## config.mk

```make
export PLATFORM = asap7
export DESIGN_NAME = image_downsampler_2x2
export DESIGN_NICKNAME = d
export VERILOG_FILES = /design/src/rtl/tiny_img_pkg.sv /design/src/rtl/ds_line_buffer.sv /design/src/rtl/image_downsampler_2x2.sv
export SDC_FILE = /design/constraint.sdc
export NUM_CORES = 1
export LEC_CHECK = 0
export ABC_CLOCK_PERIOD_IN_PS = 805
export BUFFER_PORTS_ARGS = -buffer_cell BUFx2_ASAP7_75t_R
export CORE_MARGIN = 1
export CORE_UTILIZATION = 50
export CORNER = TC
export CTS_CLUSTER_DIAMETER = 30
export DETAILED_ROUTE_END_ITERATION = 12
export PLACE_DENSITY = 0.68
export SYNTH_ARGS = -nofsm -noshare
export SYNTH_HDL_FRONTEND = slang
export SYNTH_SLANG_ARGS = --single-unit
```

## constraint.sdc

```tcl
# times in ps, capacitances in fF
create_clock -name clk -period 805 [get_ports clk]
set_input_delay 40.25 -clock clk [delete_from_list [all_inputs] [get_ports clk]]
set_output_delay 40.25 -clock clk [all_outputs]
set_load 2 [all_outputs]
```

## src/rtl/tiny_img_pkg.sv

```systemverilog
// Shared definitions for the tiny image pipeline: frame geometry of the
// inference engine, the downsampler state type and small helpers.
package tiny_img_pkg;

  localparam int IMG_W    = 32;
  localparam int IMG_H    = 32;
  localparam int IMG_SIZE = IMG_W * IMG_H;
  localparam int PIX_W    = 8;

  typedef enum logic [1:0] {
    IDLE   = 2'd0,
    ACTIVE = 2'd1,
    DROP   = 2'd2
  } ds_state_t;

  // Saturating 8-bit increment: holds at 255 instead of wrapping.
  function automatic logic [7:0] sat_inc8(input logic [7:0] v);
    return (v == 8'hFF) ? v : v + 8'd1;
  endfunction

endpackage

```

## src/rtl/ds_line_buffer.sv

```systemverilog
// One line of horizontal pair sums, written on even source rows and read
// back on the following odd row. Register array, write on the clock edge,
// combinational read at the same address. Contents are never cleared: every
// entry is rewritten on an even row before it is read on the odd row.
module ds_line_buffer #(
  parameter int DEPTH  = 32,
  parameter int WIDTH  = 9,
  parameter int ADDR_W = 5
) (
  input  logic              clk,
  input  logic              we,
  input  logic [ADDR_W-1:0] addr,
  input  logic [WIDTH-1:0]  wdata,
  output logic [WIDTH-1:0]  rdata
);

  logic [WIDTH-1:0] mem [DEPTH];

  // Store one horizontal pair sum per output column.
  always_ff @(posedge clk) begin
    if (we) begin
      mem[addr] <= wdata;
    end
  end

  assign rdata = mem[addr];

endmodule

```

## src/rtl/image_downsampler_2x2.sv

```systemverilog
// 2x2 box-average downsampler feeding the CNN inference engine. Consumes a
// raster grayscale stream, emits one rounded average per 2x2 block, and
// skips whole frames when the engine is busy at start of frame.
module image_downsampler_2x2 #(
  parameter int SRC_W = 64,
  parameter int SRC_H = 64,
  parameter int PIX_W = 8
) (
  input  logic             clk,
  input  logic             rst_n,
  input  logic [PIX_W-1:0] src_pixel,
  input  logic             src_valid,
  input  logic             src_sof,
  input  logic             dst_busy,
  output logic [PIX_W-1:0] pixel_out,
  output logic             pixel_valid,
  output logic             frame_start,
  output logic             frame_done,
  output logic [7:0]       frames_dropped,
  output logic             sync_err
);

  import tiny_img_pkg::ds_state_t;
  import tiny_img_pkg::IDLE;
  import tiny_img_pkg::ACTIVE;
  import tiny_img_pkg::DROP;
  import tiny_img_pkg::sat_inc8;

  localparam int DST_W   = SRC_W / 2;
  localparam int DST_H   = SRC_H / 2;
  localparam int COL_W   = $clog2(SRC_W);
  localparam int ROW_W   = $clog2(SRC_H);
  localparam int ADDR_W  = COL_W - 1;
  localparam int OUT_N   = DST_W * DST_H;
  localparam int OUT_W   = (OUT_N > 1) ? $clog2(OUT_N) : 1;
  localparam int HSUM_W  = PIX_W + 1;
  localparam int SUM_W   = PIX_W + 2;

  ds_state_t          state_reg;
  logic [COL_W-1:0]   col_reg;
  logic [ROW_W-1:0]   row_reg;
  logic [PIX_W-1:0]   h_reg;
  logic [OUT_W-1:0]   out_cnt_reg;

  logic [COL_W-1:0]   cur_col;
  logic [ROW_W-1:0]   cur_row;
  logic               accept;
  logic               proc_active;
  logic               last_col;
  logic               last_pix;
  logic [HSUM_W-1:0]  hsum;
  logic [HSUM_W-1:0]  lbuf_rd;
  logic               lbuf_we;
  logic [SUM_W-1:0]   sum_rnd;

  // Position and datapath values for the pixel presented this cycle; a sof
  // pixel is always treated as (0,0) regardless of where the counters are.
  always_comb begin
    cur_col     = src_sof ? '0 : col_reg;
    cur_row     = src_sof ? '0 : row_reg;
    accept      = src_valid && (src_sof || (state_reg != IDLE));
    proc_active = src_valid && (src_sof ? !dst_busy : (state_reg == ACTIVE));
    last_col    = (cur_col == COL_W'(SRC_W - 1));
    last_pix    = last_col && (cur_row == ROW_W'(SRC_H - 1));
    hsum        = {1'b0, h_reg} + {1'b0, src_pixel};
    lbuf_we     = proc_active && cur_col[0] && !cur_row[0];
    sum_rnd     = {1'b0, lbuf_rd} + {1'b0, hsum} + SUM_W'(2);
  end

  ds_line_buffer #(
    .DEPTH  (DST_W),
    .WIDTH  (HSUM_W),
    .ADDR_W (ADDR_W)
  ) u_lbuf (
    .clk   (clk),
    .we    (lbuf_we),
    .addr  (cur_col[COL_W-1:1]),
    .wdata (hsum),
    .rdata (lbuf_rd)
  );

  // Frame FSM, position counters, averaging output and status pulses.
  always_ff @(posedge clk or negedge rst_n) begin
    if (!rst_n) begin
      state_reg      <= IDLE;
      col_reg        <= '0;
      row_reg        <= '0;
      h_reg          <= '0;
      out_cnt_reg    <= '0;
      pixel_out      <= '0;
      pixel_valid    <= 1'b0;
      frame_start    <= 1'b0;
      frame_done     <= 1'b0;
      frames_dropped <= '0;
      sync_err       <= 1'b0;
    end else begin
      pixel_valid <= 1'b0;
      frame_start <= 1'b0;
      frame_done  <= 1'b0;
      sync_err    <= 1'b0;

      if (accept) begin
        // Start of frame: busy is looked at only here; a sof that lands
        // mid-frame abandons the current frame and restarts at (0,0).
        if (src_sof) begin
          if (state_reg != IDLE) begin
            sync_err <= 1'b1;
          end
          out_cnt_reg <= '0;
          if (dst_busy) begin
            state_reg      <= DROP;
            frames_dropped <= sat_inc8(frames_dropped);
          end else begin
            state_reg   <= ACTIVE;
            frame_start <= 1'b1;
          end
        end

        // Raster position advance; the final pixel returns to IDLE.
        if (last_col) begin
          col_reg <= '0;
          if (last_pix) begin
            row_reg   <= '0;
            state_reg <= IDLE;
          end else begin
            row_reg <= cur_row + ROW_W'(1);
          end
        end else begin
          col_reg <= cur_col + COL_W'(1);
          row_reg <= cur_row;
        end

        // Averaging: even column is held, odd column closes a pair; odd
        // rows combine the pair with the one stored from the row above.
        if (proc_active) begin
          if (!cur_col[0]) begin
            h_reg <= src_pixel;
          end else if (cur_row[0]) begin
            pixel_out   <= PIX_W'(sum_rnd >> 2);
            pixel_valid <= 1'b1;
            out_cnt_reg <= out_cnt_reg + OUT_W'(1);
            if (out_cnt_reg == OUT_W'(OUT_N - 1)) begin
              frame_done <= 1'b1;
            end
          end
        end
      end
    end
  end

endmodule

```

Word level (Yosys, flattened, before mapping) --
Memories as Yosys holds them, arrays and structs flattened. Cells that the tools add are included. Widths: inputs -> output; s select.
Word-level totals: register bits 52, bits in latches 0, memory bits (writable) 288, memory bits (read-only) 0, bits of input ports 13, output and inout bits 20, logic and storage cells 69, memories 1
Cells by class: add/subtract/negate cells 7, $mul 0, div/mod/pow operators 0, $lt $le $gt $ge 0, eq/ne operators 5, shifts and indexed selects 0, muxes and demuxes 31, bitwise logic cells 2, reductions and logical operators 12
Memory list:
- u_lbuf.mem | words 32, width 9, read ports 1, clocked after Yosys merged registers in 0, write ports 1, RTL line ds_line_buffer.sv:17 | logic [WIDTH-1:0] mem [DEPTH];
Operators by type and width (number):
- $mux 10 | 4
- $mux 6 | 5
- $mux 1 | 18
- $add 6x1->6 const B | 2
- $eq 6x6->1 const B | 2
- $add 10x1->10 const B | 1
- $add 10x2->10 const B | 1
- $add 9x9->10 | 1
- $eq 10x10->1 const B | 1
- $add 8x8->9 | 1
- $add 8x1->8 const B | 1
- $eq 8x8->1 const B | 1
- $mux 2 | 4
- $reduce_and 4->1 | 2
- $logic_and 1x1->1 | 5
- $reduce_and 3->1 | 1
- $eq 2x1->1 const B | 1
- $logic_not 1->1 | 2
- $not 1->1 | 2
- $reduce_bool 2->1 | 1
- $logic_or 1x1->1 | 1

Longest topological paths before layout --
Gate-level depths: netlist (run 1).
depth in word-level cells 7, gate-level depth with buffers 21, gate-level depth less buffers 16

Modules after synthesis --
From an unflattened synthesis (run 1), not the netlist that was laid out.
Second synthesis, totals: cell total of the unflattened synthesis 1907, area, all modules 250.339 um^2
Modules (own cells, without submodules):
- ds_line_buffer | instances 1, cells an instance 1488, area an instance 192.718 um^2, seq. area each 83.981 um^2
- image_downsampler_2x2 | instances 1, cells an instance 419, area an instance 57.620 um^2, seq. area each 19.712 um^2

Worst setup path after synthesis (run 1) --
No wires, ideal clock.
path kind reg2reg, start point register col_reg[1], end point register pixel_out[5], setup time 8.5 ps, arrival 665.4 ps, required time 796.5 ps, path slack 131.1 ps, stages on the path, launching flop included 21, buffers on the path 5, clock period less this slack 673.9 ps, cells stage by stage DFFASRHQNx1 -> BUFx4f -> BUFx3 -> BUFx2 -> BUFx2 -> BUFx2 -> OR3x1 -> OA211x2 -> OAI21x1 -> OA211x2 -> OR3x1 -> AO21x1 -> AOI211x1 -> FAx1 -> INVx1 -> OR3x1 -> AND3x1 -> AO221x1 -> OA211x2 -> OR3x1 -> OA211x2
Between the ends: longest elaborated chain between the ends 4
RTL lines:
- start, declared | RTL line image_downsampler_2x2.sv:40 | logic [COL_W-1:0] col_reg;
- start signal, assigned | RTL line image_downsampler_2x2.sv:129 | col_reg <= cur_col + COL_W'(1);
- $mux 6 | RTL line image_downsampler_2x2.sv:59 | cur_col = src_sof ? '0 : col_reg;
- $mem_v2 32x9
- $add 9x9->10 | RTL line image_downsampler_2x2.sv:67 | sum_rnd = {1'b0, lbuf_rd} + {1'b0, hsum} + SUM_W'(2);
- $add 10x2->10 | RTL line image_downsampler_2x2.sv:67
- end signal, assigned | RTL line image_downsampler_2x2.sv:139 | pixel_out <= PIX_W'(sum_rnd >> 2);
- end, declared | RTL line image_downsampler_2x2.sv:15 | output logic [PIX_W-1:0] pixel_out,
Every way passes these cells. A chain may end at the register's enable or synchronous reset.

Worst setup path in the final report (run 1) --
Same ends and word-level chain as after synthesis.

==> insert_results.sql, run 1 <==
INSERT INTO impl_metrics (metric_group, metric, value, unit) VALUES
('timing', 'finalMaxSlewViolations', '0', ''),
('synthesis', 'synth_top_area_cell', 'DFFHQNx1', ''),
('pwr', 'power.combinational.fraction', '37.4', '%'),
('setup_path', 'critical_path_buf_inv_count', '2', ''),
('layout', 'postLayoutCoreUtil', '52.2', '%'),
('clock_network', 'cts_tree', 'done', ''),
('placed_design', 'gp_congestion', '0.596', ''),
('setup_path', 'max_stage_delay', '89', 'ps'),
('floorplan', 'floorplan.die.width', '24.5', 'microns'),
('synthesis', 'post_synth_fa_ha_maj_area_fraction', '0.551', '%'),
('synthesis', 'post_synth_instance_area', '254', 'sq um'),
('run_status', 'status', 'complete, no violations', ''),
('floorplan', 'initial_core_util', '50.5', '%'),
('clock_network', 'maximum_level_of_the_cts_h_tree', '1', ''),
('route', 'drt-total-wl', '6030', 'microns'),
('synthesis', 'netlist-cell-type-count', '45', ''),
('clock_network', 'cts_num_sinks', '340', ''),
('route', 'viasPerCell', '8.40', ''),
('layout', 'finalNetCount', '1951', ''),
('global_routing', 'grt_pass1_vias', '15200', ''),
('route', 'initialDrtViolationCount', '555', ''),
('clock_network', 'clkSlewWorstSetupHoldPaths', '18', 'ps'),
('placed_design', 'port_buffers', '32', ''),
('route', 'detail_route.wl_per_cell', '2.85', 'microns'),
('global_routing', 'grt_util_all_layers', '11.7', '%'),
('synthesis', 'synth-warning-count', '1', ''),
('clock_network', 'cts_max_path_bufs', '3', ''),
('layout', 'layoutNonFillerInstCount', '2113', ''),
('clock_network', 'cts_made_buffers', '20', ''),
('timing', 'worstMarginPinSlew', '273', 'ps'),
('placed_design', 'place_hpwl', '3900', 'microns'),
('timing', 'worst_slack', '85.4', 'ps'),
('route', 'vias', '17700', ''),
('synthesis', 'yosys_register_bits', '340', ''),
('setup_path', 'regToRegSetupSlack', '85', 'ps'),
('synthesis', 'synthArstFlopShare', '15.3', '%'),
('setup_path', 'setup.worst_path.class', 'register to register', ''),
('setup_path', 'setup.worst_path.end_class', 'register', ''),
('hold_path', 'hold_path_class', 'input pin to register', ''),
('synthesis', 'ys_dominant_reg_cell', 'DFFHQNx1', ''),
('timing', 'maxClockFrequency', '1.39', 'GHz'),
('timing', 'setup_viol', '0', ''),
('setup_path', 'crit_slowest_cell', 'DFFASRHQNx1', ''),
('pwr', 'cellInternalPower', '962', 'uW'),
('synthesis', 'synth-simple-area-share', '22.8', '%'),
('setup_path', 'required', '889', 'ps'),
('synthesis', 'area_fraction_in_compound_gates_after_synthesis', '26.2', '%'),
('pwr', 'power.density_cell_area', '5720', 'nW/um^2'),
('placed_design', 'placed_cells_incl_taps', '2062', ''),
('timing', 'totalNegativeSetupSlack', '0', 'ps'),
('layout', 'number_of_diodes_added_for_antenna_fixing', '0', ''),
('setup_path', 'timing.critical_path.max_delay_family', 'compound AO/OA/AOI/OAI gates', ''),
('synthesis', 'synth_largest_type_area_fraction', '33.1', '%'),
('global_routing', 'grt_start_max_net_pins', '112', ''),
('setup_path', 'path_max_fanout', '111', ''),
('floorplan', 'floorplan.io_pins', '33', ''),
('floorplan', 'die_area', '602', 'sq um'),
('timing', 'slew-limit-headroom', '14.7', '%'),
('layout', 'n_fill_cell', '2507', ''),
('route', 'drcViolationCount', '0', ''),
('global_routing', 'first_pass_grt_wire_length', '8950', 'microns'),
('pwr', 'clkPwrFrac', '25.1', '%'),
('timing', 'rsz_0062_raised_after_global_routing', 'false', ''),
('clock_network', 'cts-root-buf', 'BUFx8', ''),
('pwr', 'p_leak', '0.243', 'uW'),
('route', 'detail_route.first_pass.iterations', '4', ''),
('floorplan', 'core', '503', 'sq um'),
('clock_network', 'post_cts.repair.setup_buffers', '0', ''),
('synthesis', 'ys_seq_area_share', '40.8', '%'),
('pwr', 'power.share.switching', '35.9', '%'),
('floorplan', 'die-height', '24.5', 'microns');
## tightest hold or removal path: stages
cell and delay (ps):
BUFx2 15, BUFx2 31, AND3x1 23
## layer usage
layer,vias to the layer above,wire length [microns],part of all wire (%),track usage [%]
M4,83,666,11,2.73
M5,0,109,1.8,1.47
M3,1128,2880,48,23.4
M7,-,0,0,0
M2,10000,2380,39,29.3
M6,0,0,0,0
M1,6528,-,-,-
## power groups by stage
stage          Sequential [uW]  Combinational (uW)  Clock (uW)
2_1_floorplan              576                 490           0
3_3_place_gp               580                 555           0
3_5_place_dp               580                 555           0
4_1_cts                    565                 558         377
5_1_grt                    565                 584         392
6_report                   564                 562         376
## what timing repair did
| action | in CTS | in global routing |
|---|---|---|
| hold endpoints to repair | 36 | 3 |
| resized for setup | 0 | 0 |
| hold buffers | 14 | 3 |
## placed cells by master (no fill, tap or decap), types with 4 or more instances in the layout
| master | netlist | layout |
|---|---|---|
| AND2x2 | 90 | 90 |
| AND3x1 | 65 | 65 |
| AND4x1 | 10 | 10 |
| AO21x1 | 278 | 278 |
| AO221x1 | 36 | 36 |
| AO22x1 | 4 | 4 |
| AO32x1 | 7 | 7 |
| AOI211x1 | 12 | 12 |
| AOI21x1 | 23 | 23 |
| AOI221x1 | 9 | 9 |
| BUFx10 | 0 | 5 |
| BUFx16f | 0 | 18 |
| BUFx2 | 132 | 52 |
| BUFx3 | 10 | 20 |
| BUFx6f | 4 | 5 |
| DFFASRHQNx1 | 52 | 52 |
| DFFHQNx1 | 288 | 288 |
| INVx1 | 119 | 119 |
| MAJx2 | 6 | 6 |
| NAND2x1 | 178 | 178 |
| NOR2x1 | 177 | 177 |
| NOR2x2 | 4 | 4 |
| OA211x2 | 62 | 62 |
| OA21x2 | 143 | 143 |
| OAI21x1 | 32 | 32 |
| OAI22x1 | 5 | 5 |
| OR2x2 | 37 | 37 |
| OR3x1 | 61 | 61 |
| OR4x1 | 20 | 20 |
| OR5x1 | 4 | 4 |
| TIEHIx1 | 1 | 52 |
| XNOR2x2 | 31 | 31 |
| XOR2x2 | 10 | 10 |
## logic make-up (layout without fill, tap and decap cells)
family          Yosys count  in the layout
fa+ha+maj                 9              9
other cells               1             52
xor+xnor                 41             41
compound gates          625            625
flops                   340            340
buf+inv                 275            230
simple gates            650            650
## area by class of cell
cell class	count	area [sq um]	share of cell area (%)
Clock buffer	29	7.45	2.83
Sequential cell	340	104	39.5
Tap cell	166	4.84	1.84
Inverter	121	5.34	2.03
Timing Repair Buffer	75	6.25	2.38
Clock inverter	5	0.437	0.166
Tie cell	52	2.27	0.865
Multi-Input combinational cell	1325	133	50.4
## worst paths after layout
path,startpoint,endpoint,cells after the start
max,col_reg[1],pixel_out[5],17
min,src_valid,sync_err,3
max reg2reg,col_reg[1],pixel_out[5],17
min reg2reg,frames_dropped[7],frames_dropped[7],1
max in group asynchronous,rst_n,frames_dropped[6],2
min in group asynchronous,rst_n,out_cnt_reg[5],2
## per-stage QoR
stage	instance area [sq um]	hold WS, ps	power (uW)
after floorplan	256	19.1	1070
after global placement	254	58.2	1130
after detailed placement	254	58.9	1140
after CTS	263	0.879	1500
after global routing	263	0.209	1540
final	263	4.08	1500
## Yosys cell counts, types with 4 or more instances
cell type    instances
AND2x2              90
AND3x1              65
AND4x1              10
AO21x1             278
AO221x1             36
AO22x1               4
AO32x1               7
AOI211x1            12
AOI21x1             23
AOI221x1             9
BUFx2              132
BUFx3               10
BUFx4f               5
BUFx6f               4
DFFASRHQNx1         52
DFFHQNx1           288
INVx1              119
MAJx2                6
NAND2x1            178
NOR2x1             177
NOR2x2               4
OA211x2             62
OA21x2             143
OAI21x1             32
OAI22x1              5
OR2x2               37
OR3x1               61
OR4x1               20
OR5x1                4
XNOR2x2             31
XOR2x2              10
Power figures use the tool's default switching activity.
==> run 2, diff against run 1 <==
--- a/config.mk
+++ b/config.mk
@@ -5,14 +5,14 @@
 export SDC_FILE = /design/constraint.sdc
 export NUM_CORES = 1
 export LEC_CHECK = 0
-export ABC_CLOCK_PERIOD_IN_PS = 805
+export ABC_CLOCK_PERIOD_IN_PS = 600
 export BUFFER_PORTS_ARGS = -buffer_cell BUFx2_ASAP7_75t_R
 export CORE_MARGIN = 1
 export CORE_UTILIZATION = 50
 export CORNER = TC
 export CTS_CLUSTER_DIAMETER = 30
 export DETAILED_ROUTE_END_ITERATION = 12
-export PLACE_DENSITY = 0.68
+export PLACE_DENSITY = 0.71
 export SYNTH_ARGS = -nofsm -noshare
 export SYNTH_HDL_FRONTEND = slang
 export SYNTH_SLANG_ARGS = --single-unit
==> constraint.sdc (replaced) <==
# times in ps, capacitances in fF
create_clock -name clk -period 600 [get_ports clk]
set_input_delay 30 -clock clk [delete_from_list [all_inputs] [get_ports clk]]
set_output_delay 30 -clock clk [all_outputs]
set_load 2 [all_outputs]
==> run 2 against run 1 <==
The run now ends with negative hold slack unresolved. Via count increased by 0.38%. Hold slack worse by 12 ps. Power up 39%. Sequential share of layout area shrank 0.88 points. Sequential power is 34% higher. Clock skew fell by 3.0 ps. Register-to-register slack worse by 81 ps. Largest cell class unchanged. Largest power group is now combinational logic.
==> insert_results.sql, run 2 (same netlist as run 1, synthesis figures left out) <==
INSERT INTO impl_metrics (metric_group, metric, value, unit) VALUES
('run_status', 'status', 'finished, violations left', ''),
('run_status', 'failed_checks', 'negative hold slack', ''),
('global_routing', 'grt_start_max_net_pins', '62', ''),
('layout', 'multi_input_comb_area', '133', 'sq um'),
('route', 'initialDrtViolationCount', '405', ''),
('setup_path', 'path_cells', 'BUFx6f > NOR2x2 > BUFx10 > OA211x2 > OR3x1 > OA211x2 > OAI22x1 > XNOR2x2 > AO221x1 > OA211x2 > OR3x1 > OA211x2', ''),
('clock_network', 'maximum_level_of_the_cts_h_tree', '1', ''),
('layout', 'area_delta_synth_final', '5.81', '%'),
('setup_path', 'r2r-start', 'col_reg[3]', ''),
('setup_path', 'crit_slowest_cell', 'DFFASRHQNx1', ''),
('clock_network', 'cts_made_buffers', '20', ''),
('pwr', 'p_leak', '0.253', 'uW'),
('layout', 'finalNetCount', '2000', ''),
('placed_design', 'place_hpwl', '4000', 'microns'),
('timing', 'final.period_utilization', '99.2', '%'),
('clock_network', 'cts_num_sinks', '340', ''),
('placed_design', 'placed_cells_incl_taps', '2105', ''),
('layout', 'number_of_diodes_added_for_antenna_fixing', '0', ''),
('setup_path', 'crit-reg2reg-capture', 'pixel_out[5]', ''),
('global_routing', 'gr-total-overflow', '0', ''),
('floorplan', 'initial_core_util', '50.5', '%'),
('setup_path', 'setup.worst_path.class', 'register to register', ''),
('global_routing', 'grt_pass1_vias', '15500', ''),
('timing', 'setup_viol', '0', ''),
('route', 'detail_route.wl_per_cell', '2.74', 'microns'),
('layout', 'flip_flop_count_of_the_largest_register_all_copies_and_words_added', '288', ''),
('layout', 'regArea', '104', 'sq um'),
('floorplan', 'die_area', '602', 'sq um'),
('hold_path', 'hold_path_class', 'input pin to async pin', ''),
('floorplan', 'core', '503', 'sq um'),
('timing', 'maxClockFrequency', '1.68', 'GHz'),
('setup_path', 'cp_data_arrival_time', '675', 'ps'),
('pwr', 'highest_ir_drop_seen_on_vdd', '5940', 'uV'),
('timing', 'worstMarginPinSlew', '253', 'ps'),
('placed_design', 'gp_congestion', '0.611', ''),
('timing', 'finalMaxSlewViolations', '0', ''),
('placed_design', 'total_placed_instance_area', '258', 'sq um'),
('clock_network', 'clkSlewWorstSetupHoldPaths', '18', 'ps'),
('route', 'vias', '17800', ''),
('timing', 'finalWorstPathRequiredPeriod', '595', 'ps'),
('clock_network', 'cts_tree', 'done', ''),
('timing', 'slew-limit-headroom', '21.0', '%'),
('clock_network', 'cts_max_path_bufs', '3', ''),
('timing', 'finalClockSkew', '10.7', 'ps'),
('setup_path', 'regToRegSetupSlack', '5', 'ps'),
('setup_path', 'timing.critical_path.from_type', 'register', ''),
('route', 'viasPerCell', '8.23', ''),
('route', 'drt-total-wl', '5930', 'microns'),
('route', 'detail_route.first_pass.iterations', '4', ''),
('floorplan', 'floorplan.io_pins', '33', ''),
('placed_design', 'port_buffers', '32', ''),
('floorplan', 'std_cell_rows', '83', ''),
('timing', 'hold-worst-slack', '-7.83', 'ps'),
('floorplan', 'floorplan.die.width', '24.5', 'microns'),
('setup_path', 'worstRegToRegCells', '12', ''),
('route', 'drcViolationCount', '0', ''),
('timing', 'rsz_0062_raised_after_global_routing', 'true', ''),
('route', 'ant_nets', '0', ''),
('setup_path', 'crit_path_frequent_cell', 'OA211x2', ''),
('layout', 'final_area', '269', 'sq um'),
('job', 'count_of_maximum_capacitance_violations', '0', ''),
('layout', 'drive_gt1_share', '28.0', '%'),
('layout', 'mostFrequentLayoutCells', 'DFFHQNx1 (288), AO21x1 (277), NOR2x1 (177)', ''),
('clock_network', 'cts-root-buf', 'BUFx8', ''),
('pwr', 'power.density_cell_area', '7760', 'nW/um^2'),
('floorplan', 'die-height', '24.5', 'microns'),
('global_routing', 'first_pass_grt_wire_length', '8890', 'microns'),
('global_routing', 'grt_util_all_layers', '11.5', '%'),
('layout', 'n_fill_cell', '2496', ''),
('timing', 'timing.final.hold_violations', '15', ''),
('layout', 'layout_commonest_cell', 'DFFHQNx1', ''),
('setup_path', 'required', '680', 'ps'),
('setup_path', 'setup.worst_path.end_class', 'register', ''),
('setup_path', 'max_stage_delay', '68', 'ps'),
('setup_path', 'path_max_fanout', '61', ''),
('layout', 'layoutNonFillerInstCount', '2164', ''),
('clock_network', 'worstSkewPairLatency', '93', 'ps');
-- run 2: changes by cell type in the layout (fill, tap and decap cells not counted), moves of 2 or more --
cell / delta
BUFx12f: +3
NAND2x2: +2
BUFx6f: +5
BUFx3: +35
NAND2x1: -2
BUFx4f: +3
-- run 2: worst max path at each step --
stage,start,to,slack (ps),cells after the start
final,col_reg[3],pixel_out[5],5,12
after global placement,col_reg[1],pixel_out[5],14,17
after detailed placement,col_reg[1],pixel_out[5],15,17
after global routing,col_reg[1],pixel_out[5],-3,18
after floorplan,col_reg[1],pixel_out[5],-17,20
after CTS,col_reg[1],pixel_out[5],3,17
-- run 2: repair_timing --
item / in CTS / in global routing
setup endpoints to repair: 0 / 4
setup buffers: 0 / 4
hold buffers: 19 / 0
hold endpoints to repair: 68 / 0
resized for setup: 0 / 11
-- run 2: per-stage QoR --
stage	utilization [%]	TNS [ps]	total power (uW)	hold WS [ps]	setup WS, ps
finish	53.4	0	2090	-7.83	4.69
global route	53.4	-3.42	2140	1.80	-3.42
CTS	53.2	0	2070	0.224	3.21
detailed placement	51.3	0	1570	55.0	15.2
global placement	51.3	0	1570	52.7	13.6
floorplan	-	-20.4	1440	8.84	-16.5
-- run 2: final cells by class --
type                            instances  area share, %
Multi-Input combinational cell       1325           49.4
Clock inverter                          6          0.277
Tap cell                              166           1.80
Inverter                              121           2.01
Tie cell                               52          0.846
Timing Repair Buffer                  124           4.29
Clock buffer                           30           2.85
Sequential cell                       340           38.6
-- run 2: where the power goes --
part / internal (uW) / switching, uW
combinational: 357 / 459
sequential: 720 / 36.9
clock: 271 / 243
-- run 2: critical path, delay by kind of cell (launching register included) --
family / cells / cell delay [ps]
flip-flops: 1 / 68
buffers and inverters: 2 / 85
AO/OA/AOI/OAI: 6 / 240
XOR/XNOR: 1 / 55
AND/OR/NAND/NOR: 3 / 99
-- run 2: per-layer routing --
layer  up-vias  global-route usage (%)  wire length (microns)  part of all wire [%]
M4         120                    2.51                    662                    11
M5           2                    1.74                    131                   2.2
M3        1187                    23.5                   2890                    49
M7           -                       0                      0                     0
M6           2                       0                      0                     0
M1        6628                       -                      -                     -
M2        9871                    28.2                   2250                    38
